==> src/rtl/conv_sched_pkg.sv <==
// conv_sched_pkg: shared state encoding and default tile geometry for the conv layer scheduler
package conv_sched_pkg;
  typedef enum logic [1:0] {IDLE, ISSUE, WAIT_WB, DONE} state_t;
  localparam int DEF_CW        = 8;
  localparam int DEF_OC_TILES  = 4;
  localparam int DEF_ROW_TILES = 8;
  localparam int DEF_IC_CHUNKS = 6;
endpackage

==> src/rtl/conv_layer_sched_loop_cnt.sv <==
// sched_loop_cnt: nested row (inner) / output-channel (outer) tile counter with final-tile flag
module sched_loop_cnt #(
  parameter int ROWS = 8,
  parameter int OCS  = 4,
  parameter int W    = 8
) (
  input  logic         clk,
  input  logic         rst,
  input  logic         clr_i,
  input  logic         inc_i,
  output logic [W-1:0] row_o,
  output logic [W-1:0] oc_o,
  output logic         last_o
);
  logic [W-1:0] row_q, row_d, oc_q, oc_d;
  logic         row_max;
  // row wraps into an oc increment; clear has priority over increment
  always_comb begin
    row_max = row_q == W'(ROWS - 1);
    row_d   = clr_i ? '0 : inc_i ? (row_max ? '0 : row_q + W'(1)) : row_q;
    oc_d    = clr_i ? '0 : (inc_i && row_max) ? oc_q + W'(1) : oc_q;
    last_o  = row_max && (oc_q == W'(OCS - 1));
  end
  // tile position registers
  always_ff @(posedge clk) begin
    if (rst) begin
      row_q <= '0;
      oc_q  <= '0;
    end else begin
      row_q <= row_d;
      oc_q  <= oc_d;
    end
  end
  assign row_o = row_q;
  assign oc_o  = oc_q;
endmodule

==> src/rtl/conv_layer_sched.sv <==
// conv_layer_sched: walks oc/row/ic tile loops issuing PE commands; CONV_SCHED_PERF_EN adds perf counters
module conv_layer_sched
  import conv_sched_pkg::*;
#(
  parameter int OC_TILES  = DEF_OC_TILES,
  parameter int ROW_TILES = DEF_ROW_TILES,
  parameter int IC_CHUNKS = DEF_IC_CHUNKS,
  parameter int CW        = DEF_CW
) (
  input  logic          clk,
  input  logic          rst,
  input  logic          start,
  input  logic          halt,
  output logic          issue_v,
  input  logic          issue_rdy,
  output logic [CW-1:0] issue_oc,
  output logic [CW-1:0] issue_row,
  output logic [CW-1:0] issue_ic,
  output logic          issue_first,
  output logic          issue_last,
  input  logic          wb_done,
  output logic          busy,
  output logic          layer_done,
  output logic [31:0]   perf_busy_cyc,
  output logic [31:0]   perf_halt_cyc
);
  state_t        state_q, state_d;
  logic [CW-1:0] ic_q, ic_d;
  logic          held_q, held_d;
  logic          cnt_clr, cnt_inc, tile_last, ic_max, start_acc;
  sched_loop_cnt #(.ROWS(ROW_TILES), .OCS(OC_TILES), .W(CW)) u_loop (
    .clk   (clk),
    .rst   (rst),
    .clr_i (cnt_clr),
    .inc_i (cnt_inc),
    .row_o (issue_row),
    .oc_o  (issue_oc),
    .last_o(tile_last)
  );
  // held_q keeps a raised valid up until accepted so halt can never withdraw it
  always_comb begin
    state_d   = state_q;
    ic_d      = ic_q;
    held_d    = 1'b0;
    cnt_clr   = 1'b0;
    cnt_inc   = 1'b0;
    ic_max    = ic_q == CW'(IC_CHUNKS - 1);
    start_acc = (state_q == IDLE) && start;
    issue_v   = (state_q == ISSUE) && (held_q || !halt);
    unique case (state_q)
      IDLE: if (start) begin
        state_d = ISSUE;
        ic_d    = '0;
        cnt_clr = 1'b1;
      end
      ISSUE: begin
        held_d = issue_v && !issue_rdy;
        if (issue_v && issue_rdy) begin
          state_d = ic_max ? WAIT_WB : ISSUE;
          ic_d    = ic_max ? '0 : ic_q + CW'(1);
        end
      end
      WAIT_WB: if (wb_done) begin
        state_d = tile_last ? DONE : ISSUE;
        cnt_inc = !tile_last;
      end
      DONE: state_d = IDLE;
    endcase
  end
  // FSM state, inner chunk index and valid-hold flag
  always_ff @(posedge clk) begin
    if (rst) begin
      state_q <= IDLE;
      ic_q    <= '0;
      held_q  <= 1'b0;
    end else begin
      state_q <= state_d;
      ic_q    <= ic_d;
      held_q  <= held_d;
    end
  end
  assign issue_ic    = ic_q;
  assign issue_first = issue_v && (ic_q == '0);
  assign issue_last  = issue_v && ic_max;
  assign busy        = state_q != IDLE;
  assign layer_done  = state_q == DONE;
`ifdef CONV_SCHED_PERF_EN
  logic [31:0] pbusy_q, phalt_q;
  // saturating activity counters, cleared at each accepted start
  always_ff @(posedge clk) begin
    if (rst || start_acc) begin
      pbusy_q <= '0;
      phalt_q <= '0;
    end else begin
      if (busy && !(&pbusy_q)) pbusy_q <= pbusy_q + 32'd1;
      if (busy && halt && !(&phalt_q)) phalt_q <= phalt_q + 32'd1;
    end
  end
  assign perf_busy_cyc = pbusy_q;
  assign perf_halt_cyc = phalt_q;
`else
  assign perf_busy_cyc = '0;
  assign perf_halt_cyc = '0;
`endif
endmodule
==> config.mk <==
export PLATFORM = asap7
export DESIGN_NAME = conv_layer_sched
export DESIGN_NICKNAME = d
export VERILOG_FILES = /design/src/rtl/conv_sched_pkg.sv /design/src/rtl/conv_layer_sched_loop_cnt.sv /design/src/rtl/conv_layer_sched.sv
export SDC_FILE = /design/constraint.sdc
export NUM_CORES = 1
export LEC_CHECK = 0
export BUFFER_PORTS_ARGS = -buffer_cell BUFx2_ASAP7_75t_R
export CORE_MARGIN = 1
export CORE_UTILIZATION = 53
export CORNER = BC
export CTS_BUF_LIST = BUFx4_ASAP7_75t_R BUFx8_ASAP7_75t_R
export DETAILED_ROUTE_END_ITERATION = 8
export GPL_TIMING_DRIVEN = 0
export PLACE_DENSITY = 0.95
export SLEW_MARGIN = 25
export SYNTH_ARGS = -nofsm -noshare
export SYNTH_HDL_FRONTEND = slang
export SYNTH_SLANG_ARGS = --single-unit
==> constraint.sdc <==
# times in ps, capacitances in fF
create_clock -name clk -period 330 [get_ports clk]
set_input_delay 66 -clock clk [delete_from_list [all_inputs] [get_ports clk]]
set_output_delay 66 -clock clk [all_outputs]
set_load 2 [all_outputs]
Word-level counts from Yosys, hierarchy flattened
Index checks and enable logic that the tools add are counted.
W data, S select, Z words.
{"block": "op_classes", "n_reduce_logical": 19, "mux": 15, "addsub": 3, "eq_ne": 9, "bitwise_logic": 1}
{"op": "$mux W8", "n": 4}
{"op": "$add A8 B1 Y8 const B", "n": 3}
{"op": "$eq A8 B3 Y1 const B", "n": 2}
{"op": "$pmux W8 S2", "n": 1}
{"op": "$mux W2", "n": 5}
{"op": "$eq A8 B2 Y1 const B", "n": 1}
{"op": "$logic_not A8 Y1", "n": 1}
{"op": "$pmux W2 S4", "n": 1}
{"op": "$logic_and A1 B1 Y1", "n": 7}
{"op": "$reduce_and A3 Y1", "n": 2}
{"op": "$eq A2 B2 Y1 const B", "n": 2}
{"op": "$mux W1", "n": 4}
{"op": "$ne A2 B2 Y1 const B", "n": 2}
{"op": "$reduce_bool A2 Y1", "n": 2}
{"op": "$reduce_or A2 Y1", "n": 2}
{"op": "$logic_not A1 Y1", "n": 3}
{"op": "$eq A2 B1 Y1 const B", "n": 1}
{"op": "$logic_not A2 Y1", "n": 1}
{"op": "$ne A2 B1 Y1 const B", "n": 1}
{"op": "$logic_or A1 B1 Y1", "n": 1}
{"op": "$not A1 Y1", "n": 1}
{"block": "totals", "output_inout_bits": 93, "register_bits": 27}

Logic depth before layout (Yosys ltp)
Gate-level depths: netlist of run 1.
{"block": "depth", "ltp_word": 6, "mapped_depth": 7}

Hierarchy
From an unflattened synthesis of run 1, not the netlist that was laid out.
{"block": "unflattened", "hier_cells": 253, "hier_area_um2": 27.265}
{"mod": "conv_layer_sched", "cells_each": 154, "area_per_inst_um2": 14.930, "n_inst": 1, "seq_area_each_um2": 3.208}
{"mod": "sched_loop_cnt", "cells_each": 99, "area_per_inst_um2": 12.335, "n_inst": 1, "seq_area_each_um2": 4.666}

Least setup slack after synthesis of run 1
No wires, ideal clock.
{"block": "synth_timing", "kind": "input -> output", "start": "in halt", "end": "out issue_first", "path_slack_ps": 131.0, "arrival_ps": 133.0, "stages": 3, "required_ps": 264.0, "path_buffers": 0, "path_cell_list": "AOI21x1 -> AND2x2 -> AND4x1"}
{"block": "synth_between", "elab_chain_cells": 4}
{"element": "from (decl)", "line": "conv_layer_sched.sv:13", "source": "input logic halt,"}
{"element": "$logic_not A1 Y1", "line": "conv_layer_sched.sv:49", "source": "issue_v = (state_q == ISSUE) && (held_q || !halt);"}
{"element": "$logic_or A1 B1 Y1", "line": "conv_layer_sched.sv:49"}
{"element": "$logic_and A1 B1 Y1", "line": "conv_layer_sched.sv:49"}
{"element": "named net issue_v", "line": "conv_layer_sched.sv:14", "source": "output logic issue_v,"}
{"element": "$logic_and A1 B1 Y1", "line": "conv_layer_sched.sv:83", "source": "assign issue_first = issue_v && (ic_q == '0);"}
{"element": "to (decl)", "line": "conv_layer_sched.sv:19", "source": "output logic issue_first,"}
The timed path passes the listed nets, and every way through them passes these cells.

Final worst setup path of run 1
{"block": "layout_timing", "start": "reg ic_q[1], in the netlist issue_ic[1]", "end": "out issue_last"}
{"block": "layout_between", "elab_chain_cells": 2}
{"element": "from (decl)", "line": "conv_layer_sched.sv:28", "source": "logic [CW-1:0] ic_q, ic_d;"}
{"element": "from (signal assigned)", "line": "conv_layer_sched.sv:78", "source": "ic_q <= ic_d;"}
{"element": "$eq A8 B3 Y1", "line": "conv_layer_sched.sv:47", "source": "ic_max = ic_q == CW'(IC_CHUNKS - 1);"}
{"element": "$logic_and A1 B1 Y1", "line": "conv_layer_sched.sv:84", "source": "assign issue_last = issue_v && ic_max;"}
{"element": "to (decl)", "line": "conv_layer_sched.sv:20", "source": "output logic issue_last,"}
Every way passes these cells.

==> results of run 1 <==
## routing by layer
layer  vias to the layer above  track usage  part of all wire
M7                           -            0                 0
M6                           0            0                 0
M5                           0      0.04396             0.081
M4                          57      0.03882              0.15
M3                         145       0.1561              0.46
M2                         897       0.1409              0.31
M1                         851            -                 -
## cell families (layout without fill, tap and decap cells)
logic type,Yosys count,after routing,synth area share
xor+xnor,9,9,0.05627
flops,27,27,0.3039
simple gates,80,80,0.2909
other cells,1,64,0.001688
buf+inv,101,139,0.2527
compound gates,21,21,0.09454
## how the worst max path moves through the flow
stage	to	slack (ps)	cells after the start
2_1_floorplan	issue_first	131	3
3_3_place_gp	issue_first	107	5
3_5_place_dp	issue_first	107	5
4_1_cts	issue_last	67	4
5_1_grt	issue_last	62	4
6_report	issue_last	65	4
## critical path, stage by stage, from the launching register on
cell and delay (ps):
DFFHQNx1 54, AND4x1 29, AND5x1 39, AND2x2 19
BUFx2 14
## stage by stage
step | power [mW] | setup slack, ps
floorplan | 0.1673 | 131.0
global placement | 0.1723 | 107.0
detailed placement | 0.1724 | 106.6
CTS | 0.2294 | 66.95
global route | 0.2363 | 61.66
finish | 0.2297 | 65.29
## state kept, by name, summed over array words and instances (netlist names)
signal        count
u_loop.oc_o       8
u_loop.row_o      8
held_q            1
state_q           2
issue_ic          8
## Yosys cell counts (3+ instances only)
| cell | number | share of area |
|---|---|---|
| AND2x2 | 13 | 0.044 |
| AND3x1 | 15 | 0.051 |
| AND4x1 | 7 | 0.028 |
| AO21x1 | 3 | 0.010 |
| AOI21x1 | 4 | 0.018 |
| BUFx2 | 68 | 0.19 |
| DFFHQNx1 | 27 | 0.30 |
| INVx1 | 31 | 0.052 |
| NAND2x1 | 9 | 0.030 |
| NOR2x1 | 3 | 0.010 |
| OA21x2 | 3 | 0.012 |
| OAI21x1 | 5 | 0.023 |
| OR2x2 | 4 | 0.014 |
| OR3x1 | 13 | 0.044 |
| OR4x1 | 11 | 0.043 |
| XNOR2x2 | 8 | 0.050 |
## cell type report
class / count / area share
buffer: 70 / 0.1575
clock buffer: 3 / 0.009288
clock inverter: 1 / 0.001769
inverter: 31 / 0.04113
multi-input combinational: 110 / 0.3472
sequential: 27 / 0.2388
tap: 50 / 0.04423
tie: 64 / 0.08492
timing repair buffer: 34 / 0.07519
## report_power, final
group	internal (mW)	switching [mW]	leakage, nW
Clock	0.0231	0.0380	0.261
Combinational	0.0191	0.0257	15.8
Sequential	0.123	0.000652	4.45
Total	0.165	0.0644	20.5
==> impl_metrics.yaml, run 1 <==
floorplan:
  core_area_sq_um: 46.66
  start_util: 0.5553
  io_pins: 99
  fp.dieArea_sq_um: 80.84
  die_w_um: 8.991
  die_h_um: 8.991
  rows: 25
finish:
  fill_cells: 265
  seq_area_sq_um: 7.873
  layout_common_cells: "BUFx2 (102), TIELOx1 (64), INVx1 (31), DFFHQNx1 (27), AND3x1 (15)"
  drive_gt1_frac: 0.4059
  layout.cells.non_filler: 390
  nets: 347
  syn2layout_area_growth_pct: 27.24
  insertedDiodeCount: 0
  multiInputGateArea_sq_um: 11.45
  layout_commonest_cell: "BUFx2"
  fin_util: 0.7066
  fin_area_sq_um: 32.97
yosys:
  synthArstFlopShare: 0
  synth-main-ff-cell: "DFFHQNx1"
  yosysWarnings: 1
  postSynthAreaPerCell_sq_um: 0.1084
  seq_area_frac_synth: 0.3039
  synth_cells: 239
  ys_ff_latch: 27
  ys_types: 29
  syn_area_sq_um: 25.91
route:
  viasPerCell: 5.000
  route.detailed.drc: 0
  vias: 1950
  routed_wl_um: 495
  ant_nets: 0
  drt_iter0_markers: 56
  first_pass_iters: 4
  wl_m3_um: 229
  wl_per_cell_um: 1.269
  wl_m4_um: 72
  m2Wirelength_um: 152
sta:
  skew_ps: 2.800
  final-setup-viol-count: 0
  finalCritPeriodShare: 0.8022
  maxSlewHeadroom: 0.8680
  hold_viol_final: 0
  fmax_mhz: 3778
  finalSetupTns_ps: 0
  drv_slew: 0
  fin_crit_ps: 264.7
  rsz0062_at_grt: "no"
  tightestPinTransition_ps: 42.26
  whs_ps: 32.48
global_routing:
  grt.total_usage: 0.07764
  grt_pass1_vias: 1877
  grt_pass1_wl_um: 792
  grt-ovfl-total: 0
  grt_max_degree: 16
run:
  maxCapViolations: 0
clocking:
  cts_setup_buffers: 0
  htree_num_levels: 1
  clockBufferDepth: 2
  numCtsBuffers: 3
  clock-sinks: 27
  clkSlewWorstSetupHoldPaths_ps: 22
  cts-hold-fix-buffers: 0
  clk_latency_ps: 41
  cts_root_buf: "BUFx4"
  cts_tree: "done"
  cts_resized: 0
setup_path:
  path_max_fanout: 6
  cp-end-kind: "output pin"
  r2r_end: "u_loop.oc_o[3]$_SDFFE_PP0P_"
  crit_path_start_kind: "flop"
  cp.arrival_ps: 199
  rr_worst_depth: 5
  r2r_start: "u_loop.row_o[4]$_SDFFE_PP0P_"
  worst-setup-path-type: "reg -> out"
  reg2reg_slack_ps: 134
  startpoint: "issue_ic[1]$_SDFFE_PP0P_"
  crit_required_ps: 264
placement:
  gp_congestion: 0.5133
  hpwl_um: 419.4
  dp_cells: 386
  placed_area_sq_um: 32.60
  io_buffers: 34
power_and_ir_drop:
  peakVddDrop_mv: 2.098
  leakage_nw: 20.48
  p_per_area_mw_per_mm2: 6968
worst_hold_path:
  hp-start: "rst"
  min_to: "issue_ic[1]$_SDFFE_PP0P_"
  min_path_type: "in -> reg"
  hold-path-cell-count: 2
outcome:
  outcome: "finished clean"
Power figures use the tool's default switching activity.
==> inputs of run 2 (changes only) <==
- CORE_UTILIZATION: 53 -> 44
- PLACE_DENSITY: 0.95 -> 0.89
- clock period: 330 -> 229 ps (I/O delays scaled with it)
==> run 2 against run 1 <==
  * Via count is 1.5% higher
  * Global-route usage fell by 1.3 points
  * Total power grew 47%
  * Non-clock buffer count rose by 5
  * Final cell count up 2.8%
  * First-iteration DRC count fell by 43%
  * Sequential cell count did not move
  * Die area is 16% higher
  * Sequential power rose by 44%
  * Critical path type unchanged
  * Critical endpoint is now issue_first
  * Largest cell class unchanged
==> impl_metrics.yaml, run 2 (synthesis results as in run 1) <==
power_and_ir_drop:
  intPower_mw: 0.2406
  leakage_nw: 21.27
  power_frac_seq: 0.527
  p_switching_mw: 0.09694
  power_frac_comb: 0.196
  peakVddDrop_mv: 3.239
  clkPwrFrac: 0.277
  swShare: 0.2871
  p_per_area_mw_per_mm2: 9985
route:
  routed_wl_um: 488
  route.detailed.drc: 0
  ant_nets: 0
  wl_per_cell_um: 1.217
  first_pass_iters: 3
  viasPerCell: 4.935
  vias: 1979
  drt_iter0_markers: 32
placement:
  gp_congestion: 0.5210
  hpwl_um: 406.3
  io_buffers: 34
  placed_area_sq_um: 32.78
finish:
  layout_commonest_cell: "BUFx2"
  syn2layout_area_growth_pct: 30.50
  layout_common_cells: "BUFx2 (102), TIELOx1 (64), INVx1 (31), DFFHQNx1 (25), AND3x1 (15)"
  insertedDiodeCount: 0
  nets: 352
  fin_area_sq_um: 33.81
  drive_gt1_frac: 0.4232
floorplan:
  io_pins: 99
  die_h_um: 9.673
  fp.dieArea_sq_um: 93.57
  core_area_sq_um: 57.56
  rows: 28
  die_w_um: 9.673
  start_util: 0.4501
clocking:
  cts_tree: "done"
  clockBufferDepth: 2
  clock-sinks: 27
  clkSlewWorstSetupHoldPaths_ps: 23
  htree_num_levels: 1
  numCtsBuffers: 3
  clk_latency_ps: 42
  cts_root_buf: "BUFx4"
setup_path:
  cp-end-kind: "output pin"
  path_max_fanout: 4
  crit_path_start_kind: "flop"
  crit_required_ps: 183
  worst-setup-path-type: "reg -> out"
  cp.arrival_ps: 177
global_routing:
  grt-ovfl-total: 0
  grt_pass1_wl_um: 770
  grt_max_degree: 17
  grt_pass1_vias: 1893
  grt.total_usage: 0.06455
sta:
  final-setup-viol-count: 0
  finalCritPeriodShare: 0.9709
  fmax_mhz: 4498
  finalSetupTns_ps: 0
  fin_crit_ps: 222.3
  hold_viol_final: 0
  maxSlewHeadroom: 0.8723
  drv_slew: 0
  rsz0062_at_grt: "no"
  skew_ps: 2.573
  tightestPinTransition_ps: 40.88
worst_hold_path:
  min_path_type: "in -> reg"
run:
  maxCapViolations: 0
outcome:
  outcome: "finished clean"
## run 2: cell count changes in the layout (fill, tap and decap cells not counted), sizes merged
cell	before	now
BUF	107	112
## run 2: final timing paths
kind                           startpoint                            to  slack [ps]  cells after the start
max              issue_ic[1]$_SDFFE_PP0P_                   issue_first           7                      4
min                                   rst      issue_ic[1]$_SDFFE_PP0P_          13                      2
max reg2reg  u_loop.row_o[4]$_SDFFE_PP0P_   u_loop.oc_o[3]$_SDFFE_PP0P_          37                      5
min reg2reg  u_loop.row_o[0]$_SDFFE_PP0P_  u_loop.row_o[0]$_SDFFE_PP0P_          49                      2
## run 2: power groups by stage
stage	Clock [mW]	Combinational, mW	Sequential (mW)
floorplan	0	0.0555	0.186
global placement	0	0.0627	0.186
detailed placement	0	0.0629	0.186
CTS	0.0940	0.0640	0.178
global route	0.0992	0.0700	0.178
finish	0.0936	0.0661	0.178
## run 2: worst max-delay path, stage by stage, from the launching register on
cell	delay (ps)
DFFHQNx2	49
AND4x1	28
AND3x1	20
AND4x1	22
BUFx2	15
## run 2: per-layer routing
layer / track usage / wire length (um) / up-vias
M7: 0 / 0 / -
M6: 0 / 0 / 0
M5: 0.04039 / 50 / 0
M4: 0.03559 / 69 / 52
M3: 0.1188 / 203 / 148
M2: 0.1244 / 164 / 918
M1: - / - / 861
## run 2: layout make-up
class | count | area [sq um]
Clock inverter | 1 | 0.08748
Fill cell | 326 | 23.75
Tap cell | 56 | 1.633
Buffer | 70 | 5.190
Timing Repair Buffer | 39 | 2.916
Tie cell | 64 | 2.799
Inverter | 31 | 1.356
Multi-Input combinational cell | 110 | 11.62
Clock buffer | 3 | 0.3062
Sequential cell | 27 | 7.902
## run 2: timing repair
action	4_1_cts	5_1_grt
setup buffers	2	3
setup endpoints to repair	1	1
hold buffers	0	0
gates resized for setup	3	0
pin swaps	2	0
## run 2: per-stage QoR
step           hold slack, ps  setup slack, ps  power (mW)  utilization  instances
2_1_floorplan           40.53            42.69      0.2410            -        302
3_5_place_dp            48.49            30.31      0.2485       0.5694        392
3_3_place_gp            48.09            31.94      0.2483       0.5694        392
5_1_grt                 12.27            2.796      0.3471       0.5874        401
6_report                13.20            6.666      0.3376       0.5874        401
4_1_cts                 12.04           0.8067      0.3359       0.5828        398
==> inputs of run 3 (changes only) <==
- CORE_UTILIZATION: 44 -> 37
- PLACE_DENSITY: 0.89 -> 0.79
==> run 3 against run 2 <==
  * Sequential share of layout area is 0.20 points lower
  * Count of clock-buffer cells in the layout stayed put
  * Sequential cell count is the same
  * Clock skew down 0.14 ps
==> impl_metrics.yaml, run 3 (synthesis results as in run 1) <==
sta:
  fmax_mhz: 4472
  rsz0062_at_grt: "no"
  drv_slew: 0
  finalCritPeriodShare: 0.9764
  hold_viol_final: 0
  setup_slack_ps: 5.397
  fin_crit_ps: 223.6
  tightestPinTransition_ps: 40.80
  finalSetupTns_ps: 0
  maxSlewHeadroom: 0.8725
  skew_ps: 2.435
  whs_ps: 13.88
  final-setup-viol-count: 0
clocking:
  htree_num_levels: 1
  clkSlewWorstSetupHoldPaths_ps: 22
  clockBufferDepth: 2
  numCtsBuffers: 3
  cts_tree: "done"
  clk_latency_ps: 41
  clock-sinks: 27
  cts-hold-fix-buffers: 0
  cts_root_buf: "BUFx4"
worst_hold_path:
  min_path_type: "in -> reg"
  hp-start: "rst"
  hold-path-cell-count: 2
  min_to: "state_q[0]$_SDFFE_PP0P_"
floorplan:
  io_pins: 99
  fp.dieArea_sq_um: 107.5
  core_area_sq_um: 67.36
  start_util: 0.3846
  die_h_um: 10.37
  rows: 30
  die_w_um: 10.37
finish:
  fin_util: 0.5063
  layout.cells.non_filler: 407
  seq_area_sq_um: 7.902
  syn2layout_area_growth_pct: 31.62
  nets: 354
  fin_area_sq_um: 34.10
  layout_common_cells: "BUFx2 (102), TIELOx1 (64), INVx1 (31), DFFHQNx1 (25), AND3x1 (15)"
  multiInputGateArea_sq_um: 11.62
  layout_commonest_cell: "BUFx2"
  fill_cells: 386
  insertedDiodeCount: 0
  drive_gt1_frac: 0.4265
route:
  viasPerCell: 4.916
  ant_nets: 0
  drt_iter0_markers: 45
  routed_wl_um: 491
  wl_per_cell_um: 1.206
  vias: 2001
  first_pass_iters: 3
  route.detailed.drc: 0
power_and_ir_drop:
  p_switching_mw: 0.09522
  intPower_mw: 0.2413
  power_frac_comb: 0.199
  swShare: 0.2829
  clkPwrFrac: 0.272
  peakVddDrop_mv: 2.540
  finalPower_mw: 0.3365
  p_per_area_mw_per_mm2: 9868
  leakage_nw: 21.54
  power_frac_seq: 0.529
setup_path:
  path_max_fanout: 5
  r2r_end: "issue_ic[7]$_SDFFE_PP0P_"
  reg2reg_slack_ps: 37
  worstPathCellList: "AND4x1, AND3x1, AND4x1, BUFx2"
  cp_slowest_cell: "DFFHQNx2"
  worst-setup-path-type: "reg -> out"
  r2r_start: "issue_ic[1]$_SDFFE_PP0P_"
  cp.arrival_ps: 178
  rr_worst_depth: 6
  cp-end-kind: "output pin"
  crit_path_start_kind: "flop"
  critPathMostFrequentCell: "AND4x1"
  crit_required_ps: 183
  cpPeakStageDelay_ps: 50
placement:
  place_worst_setup_slack_ps: 31.13
  placed_area_sq_um: 32.89
  io_buffers: 34
  hpwl_um: 406.8
  gp_congestion: 0.5212
  dp_cells: 396
global_routing:
  grt_pass1_vias: 1742
  grt_pass1_wl_um: 748
  grt_max_degree: 17
  grt.total_usage: 0.05274
  grt-ovfl-total: 0
outcome:
  outcome: "finished clean"
run:
  maxCapViolations: 0
[run 3: layer usage]
layer | GRT usage | vias to the layer above | routed length, um
M7 | 0 | - | 0
M6 | 0 | 0 | 0
M5 | 0.03366 | 2 | 42
M4 | 0.02157 | 56 | 53
M3 | 0.09164 | 143 | 210
M2 | 0.1141 | 935 | 185
M1 | - | 865 | -
[run 3: cell type report]
class,count,area share
buffer,70,0.1522
clock buffer,3,0.008978
clock inverter,1,0.002565
inverter,31,0.03976
multi-input combinational,110,0.3407
sequential,27,0.2317
tap,60,0.05130
tie,64,0.08209
timing repair buffer,41,0.09064
[run 3: how the worst max path moves through the flow]
stage | slack (ps) | startpoint | endpoint
6_report | 5 | issue_ic[1]$_SDFFE_PP0P_ | issue_first
3_3_place_gp | 32 | wb_done | u_loop.oc_o[3]$_SDFFE_PP0P_
4_1_cts | 0.3 | state_q[0]$_SDFFE_PP0P_ | issue_first
3_5_place_dp | 31 | wb_done | u_loop.oc_o[3]$_SDFFE_PP0P_
2_1_floorplan | 43 | state_q[0]$_SDFFE_PP0P_ | u_loop.oc_o[3]$_SDFFE_PP0P_
5_1_grt | 2 | issue_ic[1]$_SDFFE_PP0P_ | issue_first
[run 3: worst max-delay path: cells and delay by family, from the launching register on]
kind / cells / cell delay, ps
buffers and inverters: 1 / 16
AND/OR/NAND/NOR: 3 / 70
flip-flops: 1 / 50
[run 3: power by group through the flow]
stage / combinational [mW] / sequential, mW / clock, mW
2_1_floorplan: 0.0555 / 0.186 / 0
3_3_place_gp: 0.0629 / 0.186 / 0
3_5_place_dp: 0.0630 / 0.186 / 0
4_1_cts: 0.0632 / 0.178 / 0.0934
5_1_grt: 0.0706 / 0.178 / 0.0970
6_report: 0.0670 / 0.178 / 0.0915
[run 3: repair_timing]
item | CTS | global route
setup buffers | 0 | 7
resized for setup | 3 | 0
hold endpoints to repair | 0 | 0
endpoints found under the setup margin | 1 | 2
pin swaps | 2 | 1
